===== src/rtl/uart_pkg.sv =====
// Shared definitions for the UART receive path: FSM encoding, parity selectors and the
// three-sample vote used by the oversampler.
package uart_pkg;

    typedef enum logic [2:0] {
        StIdle,
        StStart,
        StData,
        StParity,
        StStop
    } rx_state_e;

    localparam logic PAR_EVEN = 1'b0;
    localparam logic PAR_ODD  = 1'b1;

    function automatic logic majority3(input logic [2:0] v);
        return (v[0] & v[1]) | (v[0] & v[2]) | (v[1] & v[2]);
    endfunction

endpackage


===== src/rtl/uart_rx_sampler.sv =====
// Per-bit edge counter and mid-bit 3-sample majority vote. The voted value is registered
// two edges past the bit centre, so it is stable well before bit_end.
module uart_rx_sampler
    import uart_pkg::*;
#(
    parameter int unsigned PRESC_W = 6
) (
    input  logic               CLK,
    input  logic               Reset,
    input  logic               run,
    input  logic               rx,
    input  logic [PRESC_W-1:0] prescale,
    output logic               sample,
    output logic               bit_end
);

    logic [PRESC_W-1:0] edge_cnt_q;
    logic [PRESC_W-1:0] half;
    logic [2:0]         votes_q;

    assign half    = prescale >> 1;
    assign bit_end = run && (edge_cnt_q == prescale - PRESC_W'(1));

    always_ff @(posedge CLK or negedge Reset) begin
        if (!Reset) begin
            edge_cnt_q <= '0;
            votes_q    <= '0;
            sample     <= 1'b1;
        end else if (run) begin
            edge_cnt_q <= bit_end ? '0 : edge_cnt_q + PRESC_W'(1);
            if (edge_cnt_q == half - PRESC_W'(1)) votes_q[0] <= rx;
            if (edge_cnt_q == half)               votes_q[1] <= rx;
            if (edge_cnt_q == half + PRESC_W'(1)) votes_q[2] <= rx;
            if (edge_cnt_q == half + PRESC_W'(2)) sample     <= majority3(votes_q);
        end
    end

endmodule


===== src/rtl/uart_rx.sv =====
// UART receive core: start detection, LSB-first data shift, optional parity and stop check.
// Frame settings are captured on the start edge so a frame is decoded with one timing.
module uart_rx
    import uart_pkg::*;
#(
    parameter int unsigned width   = 8,
    parameter int unsigned PRESC_W = 6
) (
    input  logic               CLK,
    input  logic               Reset,
    input  logic               RX_IN,
    input  logic [PRESC_W-1:0] Prescale,
    input  logic               PAR_EN,
    input  logic               PAR_TYP,
    output logic [width-1:0]   P_Data,
    output logic               Data_valid,
    output logic               Par_err,
    output logic               Stp_err
);

    localparam int unsigned CntW = $clog2(width) + 1;

    rx_state_e          state_q;
    logic [PRESC_W-1:0] presc_q;
    logic [PRESC_W-1:0] presc;
    logic               par_en_q;
    logic               par_typ_q;
    logic               par_bad_q;
    logic [CntW-1:0]    bit_cnt_q;
    logic [width-1:0]   shift_q;
    logic               run;
    logic               sample;
    logic               bit_end;
    logic               exp_par;

    // The start cycle itself is edge 0, so the counter runs while IDLE sees the line low.
    assign run     = (state_q != StIdle) || !RX_IN;
    assign presc   = (state_q == StIdle) ? Prescale : presc_q;
    assign exp_par = (^shift_q) ^ (par_typ_q == PAR_ODD);

    uart_rx_sampler #(
        .PRESC_W (PRESC_W)
    ) u_sampler (
        .CLK      (CLK),
        .Reset    (Reset),
        .run      (run),
        .rx       (RX_IN),
        .prescale (presc),
        .sample   (sample),
        .bit_end  (bit_end)
    );

    always_ff @(posedge CLK or negedge Reset) begin
        if (!Reset) begin
            state_q    <= StIdle;
            presc_q    <= '0;
            par_en_q   <= 1'b0;
            par_typ_q  <= 1'b0;
            par_bad_q  <= 1'b0;
            bit_cnt_q  <= '0;
            shift_q    <= '0;
            P_Data     <= '0;
            Data_valid <= 1'b0;
            Par_err    <= 1'b0;
            Stp_err    <= 1'b0;
        end else begin
            Data_valid <= 1'b0;
            Par_err    <= 1'b0;
            Stp_err    <= 1'b0;
            case (state_q)
                StIdle: begin
                    if (!RX_IN) begin
                        state_q   <= StStart;
                        presc_q   <= Prescale;
                        par_en_q  <= PAR_EN;
                        par_typ_q <= PAR_TYP;
                        par_bad_q <= 1'b0;
                    end
                end
                StStart: begin
                    if (bit_end) begin
                        if (sample) begin
                            state_q <= StIdle;
                        end else begin
                            state_q   <= StData;
                            bit_cnt_q <= '0;
                        end
                    end
                end
                StData: begin
                    if (bit_end) begin
                        shift_q <= {sample, shift_q[width-1:1]};
                        if (bit_cnt_q == CntW'(width - 1)) begin
                            state_q <= par_en_q ? StParity : StStop;
                        end else begin
                            bit_cnt_q <= bit_cnt_q + CntW'(1);
                        end
                    end
                end
                StParity: begin
                    if (bit_end) begin
                        state_q <= StStop;
                        if (sample != exp_par) begin
                            Par_err   <= 1'b1;
                            par_bad_q <= 1'b1;
                        end
                    end
                end
                StStop: begin
                    if (bit_end) begin
                        state_q <= StIdle;
                        if (!sample) begin
                            Stp_err <= 1'b1;
                        end else if (!par_bad_q) begin
                            Data_valid <= 1'b1;
                            P_Data     <= shift_q;
                        end
                    end
                end
                default: state_q <= StIdle;
            endcase
        end
    end

endmodule


===== config.mk =====
export PLATFORM = ihp-sg13g2
export DESIGN_NAME = uart_rx
export DESIGN_NICKNAME = d
export VERILOG_FILES = /design/src/rtl/uart_pkg.sv /design/src/rtl/uart_rx_sampler.sv /design/src/rtl/uart_rx.sv
export SDC_FILE = /design/constraint.sdc
export NUM_CORES = 1
export LEC_CHECK = 0
export BUFFER_PORTS_ARGS = -buffer_cell sg13g2_buf_1
export CAP_MARGIN = 30
export CORE_MARGIN = 20
export CORE_UTILIZATION = 50
export DETAILED_ROUTE_END_ITERATION = 6
export PLACE_DENSITY_LB_ADDON = 0.08
export SLEW_MARGIN = 10
export SYNTH_ARGS = -nofsm -noshare
export SYNTH_HDL_FRONTEND = slang
export SYNTH_SLANG_ARGS = --single-unit

===== constraint.sdc =====
create_clock -name CLK -period 3.7 [get_ports CLK]
set_input_delay 0 -clock CLK [delete_from_list [all_inputs] [get_ports CLK]]
set_output_delay 0 -clock CLK [all_outputs]
set_load 0.01 [all_outputs]

# --- Word level (Yosys, flattened, before mapping) ---
# Cells that the tools add are included.
op_classes:
  addsub: 6
  n_eq_ne: 20
  muxes: 30
  n_bitwise: 8
  reduce_logical: 18
op_table:
  columns: ["cell", "count"]
  rows:
  - ["== test 6 bit", 4]
  - ["two-way mux 3 bit", 7]
  - ["two-way mux 4 bit", 4]
  - ["case mux 3 bit (5 select lines)", 1]
  - ["two-way mux 1 bit", 13]
  - ["two-way mux 6 bit", 2]
  - ["AND reduction 2 bit", 6]
  - ["!= test 2 bit (second input constant)", 5]
  - ["!= test 2 x 1 -> 1 bit (second input constant)", 4]
  - ["case mux 4 bit (2 select lines)", 1]
  - ["AND reduction 4 bit", 2]
  - ["parity 8 bit", 1]
  - ["adder 5 x 1 -> 6 bit (second input constant)", 1]
  - ["adder 5 x 2 -> 6 bit (second input constant)", 1]
  - ["adder 6 x 1 -> 6 bit (second input constant)", 1]
  - ["== test 3 x 2 -> 1 bit (second input constant)", 2]
  - ["== test 6 x 5 -> 1 bit", 1]
  - ["AND reduction 6 bit", 1]
  - ["subtractor 5 x 1 -> 6 bit (second input constant)", 1]
  - ["subtractor 6 x 1 -> 6 bit (second input constant)", 1]
  - ["AND reduction 5 bit", 1]
  - ["adder 4 x 1 -> 4 bit (second input constant)", 1]
  - ["== test 4 x 3 -> 1 bit (second input constant)", 1]
  - ["nonzero test 2 bit", 2]
  - ["14 further kinds", 18]
totals:
  ff_bits: 45
  output_inout_bits: 11

# --- Logic depth before layout (Yosys ltp) ---
# Gate-level depths: netlist of the first run.
logic_depth:
  word_depth: 7
  ltp_mapped: 11

# --- Hierarchy ---
# Synthesis of the first run repeated with hierarchy kept, for this count alone.
unflattened:
  hier_cells: 267
  area_unflattened_um2: 4724.5
by_module_without_submodules:
  columns: ["mod", "instances", "cells_each", "area_per_inst_um2", "seq_area_each_um2"]
  rows:
  - ["uart_rx", 1, 147, 3077.2, 1714.6]
  - ["uart_rx_sampler", 1, 120, 1647.3, 489.9]

# --- Least setup slack after synthesis of the first run ---
# No wires, ideal clock.
synth_timing:
  path_type: "register to register"
  from: "reg state_q[0]"
  to: "reg P_Data[0]"
  arrival_ns: 1.689
  required_time_ns: 3.578
  path_slack_ns: 1.889
  path_stages_with_launch: 11
  synth_period_minus_slack_ns: 1.811
  cell_sequence: "dfrbpq_1 buf_8 or3_1 buf_8 mux2_2 xor2_1 xnor2_1 nand4_1 buf_4 nor4_2 mux2_1"
synth_between:
  elab_chain_cells: 6
  elab_cells_between_ends: 9
  classes_between: "1 x add/sub; 2 x eq/ne; 1 x mux; 5 x reduce/logical"
synth_lines:
  columns: ["item", "line", "source"]
  rows:
  - ["from (decl)", "uart_rx.sv:23", "rx_state_e state_q;"]
  - ["from (signal assigned)", "uart_rx.sv:55", "state_q <= StIdle;"]
  - ["from (signal assigned)", "uart_rx.sv:73", "state_q <= StStart;"]
  - ["from (signal assigned)", "uart_rx.sv:83", "state_q <= StIdle;"]
  - ["zero test 3 bit", "uart_rx.sv:38", "assign presc = (state_q == StIdle) ? Prescale : presc_q;"]
  - ["two-way mux 6 bit", "uart_rx.sv:38", null]
  - ["subtractor 6 x 1 -> 6 bit", "uart_rx_sampler.sv:22", "assign bit_end = run && (edge_cnt_q == prescale - PRESC_W'(1));"]
  - ["== test 6 bit", "uart_rx_sampler.sv:22", null]
  - ["logical AND 1 bit", "uart_rx_sampler.sv:22", null]
  - ["AND reduction 4 bit (no line) *", null, null]
  - ["to (signal assigned)", "uart_rx.sv:116", "P_Data <= shift_q;"]
  - ["to (decl)", "uart_rx.sv:15", "output logic [width-1:0] P_Data,"]
# Mark *: on every way between the ends. The rest lies on a longest branch, timed or not.
# A chain may end at the register's enable or synchronous reset.

# --- Worst setup path in the final report of the first run ---
layout_timing:
  from: "reg state_q[1]"
  to: "reg P_Data[4]"
# The elaborated chain is that of the path after synthesis.

==> qor.yml, run 1 <==
period_needed_ns: 2.52
first_global_vias: 2751
final-max-slew-violation-count: 0
synth_area_um2: 5630
crit_top_cell: "xnor2_1"
dp_hpwl_um: 8120
min_from: "Prescale[5]"
start_util: 0.522
die_w_um: 146
critical_path.max_stage_delay_ns: 0.55
avgSynthCellArea_um2: 15.8
cpMaxStageDelayCell: "nor4_2"
tightest_slew_ns: 0.528
synth.area.top_cells: "dfrbpq_1 39%, mux2_1 11%, xnor2_1 6.2%"
antenna_found_initial: 0
finalSetupViolCount: 0
power_frac_comb: 0.447
row_count: 27
drt_iter0_markers: 221
crit_path_start: "state_q[1]$_DFFE_PN0P_"
hp-class: "in -> reg"
criticalPathCategory: "reg -> reg"
ys_warn_count: 1
static-leakage-power_uw: 0.329
antennaDiodeCount: 0
drv_cap: 0
ys_ff_latch: 45
clock_path_buffers: 2
drv_fanout: 0
vias: 2623
power_frac_seq: 0.458
grt_max_degree: 9
dieArea_um2: 21300
worstPathCellList: "or3_1 > buf_1 > mux2_2 > xnor2_1 > xnor2_1 > nand4_1 > nor4_2 > mux2_1"
io_pins: 22
max_freq_mhz: 397
clk_latency_ns: 0.23
synthToLayoutAreaGrowth_pct: 5.29
setup_tns_ns: 0
track_usage: 0.0689
drt_wl_total_um: 10500
arrival_ns: 2.63
postCtsSetupBuffers: 0
die_h_um: 146
rsz0062_at_grt: "no"
clk_pin_slew_worst_paths_ns: 0.05
skew_ns: 0.00631
end_kind: "flip-flop"
overflow: 0
ys_types: 36
nFillCells: 609
path_max_fanout: 8
well_tap_count: 0
cts_sinks: 45
rr_startpoint: "state_q[1]$_DFFE_PN0P_"
netlist_instances: 356
status: "finished clean"
clkPwrFrac: 0.095
synth_top_area_share: 0.392
synthesis.nets: 367
drc: 0
htree_num_levels: 3
ys_seq_area_frac: 0.392
cts_tree: "done"
relSlewSlack: 0.789
cts_buffers: 9
ant_nets: 0
internal_power_uw: 1330
swShare: 0.353
crit_required_ns: 3.81
routed_via_density: 6.57
core_area_um2: 10800
cts-root-buf: "buf_4"
dr.pass1.iters: 4
drive_above_1_share: 0.0426
grt_pass1_wl_um: 16900
p_per_area_nw_per_um2: 347
peakVddDrop_uv: 3850
io_buffers: 21
gp_congestion: 0.490
fin_crit_sh: 0.681
power_uw: 2060
startpoint_type: "flip-flop"
nets: 409
switching_power_uw: 727
final-hold-violation-count: 0
synth_top_area_cell: "dfrbpq_1"
post_drt_wl_per_cell_um: 26.2
cell usage in the layout, fill, tap and decap left out, drive strengths merged:
master / instances
buf: 58
dfrbpq: 45
mux2: 37
nor2: 29
o21ai: 25
xnor2: 24
nand2: 24
inv: 20
nor3: 18
a21oi: 17
nand3: 16
nand2b: 16
a22oi: 14
nor2b: 8
xor2: 7
or2: 6
nor4: 5
and3: 4
or4: 4
nand4: 4
and2: 4
or3: 3
a221oi: 3
dlygate4sd3: 3
a21o: 2
nand3b: 1
and4: 1
mux4: 1
worst paths after layout:
kind,endpoint,slack (ns),cells after the start
max in group asynchronous,u_sampler.votes_q[1]$_DFFE_PN0P_,2.88,4
setup reg to reg,P_Data[4]$_DFFE_PN0P_,1.18,8
hold reg to reg,bit_cnt_q[3]$_DFFE_PN0P_,0.29,2
setup / recovery,P_Data[4]$_DFFE_PN0P_,1.18,8
min in group asynchronous,state_q[2]$_DFFE_PN0P_,0.04,1
hold / removal,presc_q[5]$_DFFE_PN0P_,0.03,3
synthesized netlist by cell type:
master    instances
buf_1            11
or4_1             4
a21o_1            2
and2_1            4
or3_1             3
inv_2             1
nor3_2            2
nand3_1          16
and4_1            1
inv_1            16
nand2b_2          1
nor3_1           16
nor4_2            1
nand2_1          24
a22oi_1          14
or2_1             6
buf_2             3
nand2b_1         15
xnor2_1          24
mux2_1           35
a21oi_1          17
nor2b_1           8
buf_4             2
nand4_1           4
mux2_2            2
nor4_1            4
xor2_1            7
nor2_1           28
a221oi_1          3
nor2_2            1
buf_8             5
dfrbpq_1         45
nand3b_1          1
mux4_1            1
o21ai_1          25
and3_1            4
metal layers:
metal   global-route usage  wire (um)  vias to the layer above
Metal2               0.159       5080                     1200
Metal3               0.120       5040                       60
Metal1                   -          -                     1363
Metal5                   0          0                        -
Metal4            0.000862        338                        0
repair_timing:
item	CTS	global route
hold buffers	3	0
endpoints found under the hold margin	3	0
endpoints found under the setup margin	0	0
resized for setup	0	0
power groups by stage:
| stage | logic [uW] | clock network [uW] | registers (uW) |
|---|---|---|---|
| floorplan | 781 | 0 | 898 |
| global placement | 894 | 0 | 948 |
| detailed placement | 905 | 0 | 948 |
| CTS | 908 | 204 | 942 |
| global route | 1020 | 220 | 955 |
| finish | 920 | 196 | 941 |
critical path, delay by kind of cell, from the launching register on:
family / cells / cell delay [ns]
xor gates and xnor gates: 2 / 0.22
DFF: 1 / 0.26
buffers and inverters: 1 / 0.21
and+or+nand+nor: 3 / 1.19
muxes: 2 / 0.51
registers in the layout (all words and copies together) (netlist names):
signal	flops
u_sampler.edge_cnt_q	6
P_Data	8
shift_q	8
state_q	3
bit_cnt_q	4
u_sampler.votes_q	3
par_en_q	1
Par_err	1
par_typ_q	1
presc_q	6
Stp_err	1
u_sampler.sample	1
Data_valid	1
par_bad_q	1
cell families (layout without fill, tap and decap cells):
logic type	after synthesis	in the layout	share of synthesized area
simple gates	143	143	0.233
compound gates	61	61	0.107
flops	45	45	0.392
mux	38	38	0.127
buf+inv	38	81	0.0619
xor+xnor	31	31	0.0800
layout make-up:
| class | count | area (um2) | area share |
|---|---|---|---|
| Multi-Input combinational cell | 273 | 3070 | 0.519 |
| Clock inverter | 3 | 16.3 | 0.00276 |
| Inverter | 17 | 94.3 | 0.0159 |
| Clock buffer | 9 | 131 | 0.0221 |
| Timing Repair Buffer | 52 | 405 | 0.0683 |
| Sequential cell | 45 | 2200 | 0.372 |
per-stage QoR:
step                std cells  utilization  hold slack (ns)  setup slack, ns  instance area (um2)
floorplan                 356            -           0.0956             1.89                 5630
global placement          384        0.531            0.163             1.32                 5730
detailed placement        384        0.531            0.169             1.21                 5730
finish                    399        0.550           0.0271             1.18                 5920
CTS                       399        0.550           0.0178             1.19                 5920
global route              399        0.550           0.0215            0.995                 5920
Note: power is estimated with default switching activity, not from simulation.
==> run 2, diff against run 1 <==
Clock period 3.7 ns to 2.4 ns, I/O delays scaled along.
==> qor.yml, run 2 (synthesized netlist as in run 1, its figures left out) <==
startpoint_type: "flip-flop"
arrival_ns: 2.18
ant_nets: 0
grt_max_degree: 9
skew_ns: 0.00945
critPathTopFamily: "simple AND/OR/NAND/NOR gates"
track_usage: 0.0668
end_kind: "flip-flop"
period_needed_ns: 2.06
final-max-slew-violation-count: 0
placedCellCount: 385
drive_above_1_share: 0.0426
cpMaxStageDelayCell: "dfrbpq_1"
crit_required_ns: 2.52
final_area_um2: 5910
metal2_length_um: 5000
first_global_vias: 2602
final_common_cell: "buf_1"
cts_sinks: 45
start_util: 0.522
dieArea_um2: 21300
metal3_length_um: 4870
drt_wl_total_um: 10100
finalSetupViolCount: 0
vias: 2589
drt_iter0_markers: 163
worstPathCellList: "or3_1 > buf_1 > buf_1 > mux2_1 > xnor2_1 > nor4_1 > a22oi_1 > nor4_1 > mux2_1"
drv_fanout: 0
post-place-ws_ns: 0.344
static-leakage-power_uw: 0.324
clk_latency_ns: 0.24
instances_no_fill: 399
post_drt_wl_per_cell_um: 25.4
setup_tns_ns: 0
critical_path.max_stage_delay_ns: 0.27
reg_top3: "P_Data (8), shift_q (8)"
drv_cap: 0
dr.pass1.iters: 4
row_count: 27
peakVddDrop_uv: 7400
nets: 409
path_max_fanout: 8
well_tap_count: 0
routed_via_density: 6.49
htree_num_levels: 3
fin_crit_sh: 0.860
layout_common_cells: "50 x buf_1, 45 x dfrbpq_1, 35 x mux2_1"
rsz0062_at_grt: "no"
dp_hpwl_um: 7980
drc: 0
tightest_slew_ns: 0.385
max_freq_mhz: 485
fin_util: 0.549
clk_pin_slew_worst_paths_ns: 0.04
antenna_found_initial: 0
cts_tree: "done"
grt_pass1_wl_um: 16400
criticalPathCategory: "reg -> reg"
p_per_area_nw_per_um2: 535
ctsResizeCount: 0
io_pins: 22
relSlewSlack: 0.847
wl_metal4_um: 272
hp-class: "in -> reg"
final-hold-violation-count: 0
overflow: 0
placed_area_um2: 5740
cts-root-buf: "buf_4"
cts_buffers: 9
setup_slack_ns: 0.336
synthToLayoutAreaGrowth_pct: 5.13
postCtsSetupBuffers: 0
io_buffers: 21
crit_buf_inv: 2
antennaDiodeCount: 0
status: "finished clean"
die_h_um: 146
core_area_um2: 10800
clock_path_buffers: 2
die_w_um: 146
gp_congestion: 0.488
run 2: power breakdown:
part | internal (uW) | switching, uW | total, uW
combinational | 617 | 788 | 1400
clock | 141 | 162 | 304
sequential | 1300 | 159 | 1450
total | 2050 | 1110 | 3160
run 2: layer usage:
metal	vias to the layer above	GRT usage	part of all wire
Metal1	1361	-	-
Metal2	1165	0.161	0.49
Metal3	63	0.112	0.48
Metal4	0	0	0.027
Metal5	-	0	0
run 2: repair_timing:
item	4_1_cts	5_1_grt
setup endpoints to repair	0	0
hold buffers	2	0
endpoints found under the hold margin	2	0
run 2: final timing paths:
check	from	endpoint	slack, ns	cells past startpoint
min	Prescale[5]	presc_q[5]$_DFFE_PN0P_	0.02	3
max	state_q[1]$_DFFE_PN0P_	u_sampler.votes_q[2]$_DFFE_PN0P_	0.34	9
min in group asynchronous	Reset	bit_cnt_q[2]$_DFFE_PN0P_	0.07	1
max in group asynchronous	Reset	shift_q[6]$_DFFE_PN0P_	1.84	3
min reg2reg	bit_cnt_q[3]$_DFFE_PN0P_	bit_cnt_q[3]$_DFFE_PN0P_	0.29	2
max reg2reg	state_q[1]$_DFFE_PN0P_	u_sampler.votes_q[2]$_DFFE_PN0P_	0.34	9
run 2: final cells by class:
class,instances,area (um2)
Fill cell,629,4860
Sequential cell,45,2200
Multi-Input combinational cell,273,3070
Timing Repair Buffer,52,396
Clock inverter,3,16.3
Clock buffer,9,131
Inverter,17,94.3
run 2: stage by stage:
step	total power, uW	hold WS, ns
final	3160	0.0233
after global routing	3370	0.00996
after CTS	3160	0.0151
after detailed placement	2860	0.173
after global placement	2850	0.167
after floorplan	2590	0.0956
run 2: worst min-delay path, cell delays in order:
cell and delay, ns:
buf_1 0.12, nand2_1 0.06, o21ai_1 0.04
==> run 3, diff against run 2 <==
Clock period 2.4 ns to 1.93 ns, I/O delays scaled along.
==> qor.yml, run 3 (synthesized netlist as in run 1, its figures left out) <==
status: "finished clean"
final-hold-violation-count: 0
p_per_area_nw_per_um2: 663
max_freq_mhz: 555
end_kind: "flip-flop"
nets: 416
clkPwrFrac: 0.097
skew_ns: 0.00807
drt_iter0_markers: 196
drv_cap: 0
clk_pin_slew_worst_paths_ns: 0.05
finalSetupViolCount: 0
path_max_fanout: 8
antenna_found_initial: 0
internal_power_uw: 2570
power_frac_comb: 0.451
cts_sinks: 45
power_uw: 3970
swShare: 0.352
dieArea_um2: 21300
setup_slack_ns: 0.130
drt_wl_total_um: 10300
setup_tns_ns: 0
overflow: 0
rsz0062_at_grt: "no"
static-leakage-power_uw: 0.324
period_needed_ns: 1.80
core_area_um2: 10800
nFillCells: 609
hp-class: "in -> reg"
final-max-slew-violation-count: 0
ff2ff_setup_slack_ns: 0.13
startpoint_type: "flip-flop"
peakVddDrop_uv: 7530
die_h_um: 146
seq_area_um2: 2200
grt_pass1_wl_um: 16600
start_util: 0.522
die_w_um: 146
critical_path.max_stage_delay_ns: 0.22
postCtsSetupBuffers: 0
drv_fanout: 0
crit_buf_inv: 2
dp_hpwl_um: 8050
gp_congestion: 0.486
post-place-ws_ns: 0.129
antennaDiodeCount: 0
well_tap_count: 0
vias: 2592
multi_input_comb_area_um2: 3070
track_usage: 0.0682
clock_path_buffers: 2
ant_nets: 0
crit_required_ns: 2.04
worstPathCellList: "or3_1 > buf_1 > mux2_1 > xnor2_1 > a22oi_1 > nand2b_2 > nor4_2 > buf_2 > mux2_1"
cts_tree: "done"
io_buffers: 21
fin_crit_sh: 0.933
post_drt_wl_per_cell_um: 25.3
synthToLayoutAreaGrowth_pct: 6.35
reg_top3: "P_Data (8), shift_q (8)"
layout_common_cells: "51 x buf_1, 45 x dfrbpq_1, 35 x mux2_1"
power_frac_seq: 0.452
htree_num_levels: 3
switching_power_uw: 1400
row_count: 27
relSlewSlack: 0.870
routed_via_density: 6.38
drc: 0
arrival_ns: 1.91
criticalPathCategory: "reg -> reg"
critPathTopFamily: "simple AND/OR/NAND/NOR gates"
clk_latency_ns: 0.23
cts_buffers: 9
final_common_cell: "buf_1"
io_pins: 22
cpMaxStageDelayCell: "mux2_1"
crit_top_cell: "mux2_1"
drive_above_1_share: 0.0542
first_global_vias: 2653
grt_max_degree: 9
tightest_slew_ns: 0.326
cts-root-buf: "buf_4"
dr.pass1.iters: 4
[run 3: cell count changes in the layout (fill, tap and decap cells not counted)]
cell	change
buf_2	+5
buf_1	+1
dlygate4sd3_1	+1
[run 3: final timing paths]
kind                       cells after the start                startpoint                          endpoint
min reg2reg                                    2  bit_cnt_q[3]$_DFFE_PN0P_          bit_cnt_q[3]$_DFFE_PN0P_
max                                            9    state_q[2]$_DFFE_PN0P_             P_Data[4]$_DFFE_PN0P_
min                                            2               Prescale[0]            presc_q[0]$_DFFE_PN0P_
max in group asynchronous                      3                     Reset  u_sampler.votes_q[0]$_DFFE_PN0P_
max reg2reg                                    9    state_q[2]$_DFFE_PN0P_             P_Data[4]$_DFFE_PN0P_
min in group asynchronous                      1                     Reset          bit_cnt_q[2]$_DFFE_PN0P_
[run 3: final cells by class]
type	count	area share
clock buffer	9	0.0218
clock inverter	3	0.00273
inverter	17	0.0158
multi-input combinational	273	0.514
sequential	45	0.368
timing repair buffer	59	0.0776
[run 3: power groups by stage]
stage / combinational (uW) / sequential, uW / clock (uW)
after floorplan: 1500 / 1720 / 0
after global placement: 1750 / 1810 / 0
after detailed placement: 1770 / 1810 / 0
after CTS: 1780 / 1790 / 396
after global routing: 1980 / 1820 / 431
final: 1790 / 1790 / 385
[run 3: timing repair]
action / in CTS / in global routing
resized for setup: 0 / 2
setup endpoints to repair: 0 / 9
hold buffers: 3 / 0
hold endpoints to repair: 3 / 0
[run 3: stage by stage]
stage	hold WS [ns]	std cells	area, um2	utilization
after global routing	0.0230	406	5980	0.555
after CTS	0.0369	406	5980	0.555
after detailed placement	0.164	391	5780	0.537
after global placement	0.164	391	5780	0.537
final	0.0537	406	5980	0.555
after floorplan	0.0956	356	5630	-
[run 3: metal layers]
layer,global-route usage,routed length [um],part of all wire,up-vias
Metal5,0,0,0,-
Metal4,0,245,0.024,0
Metal3,0.115,4980,0.48,46
Metal2,0.163,5060,0.49,1167
Metal1,-,-,-,1379
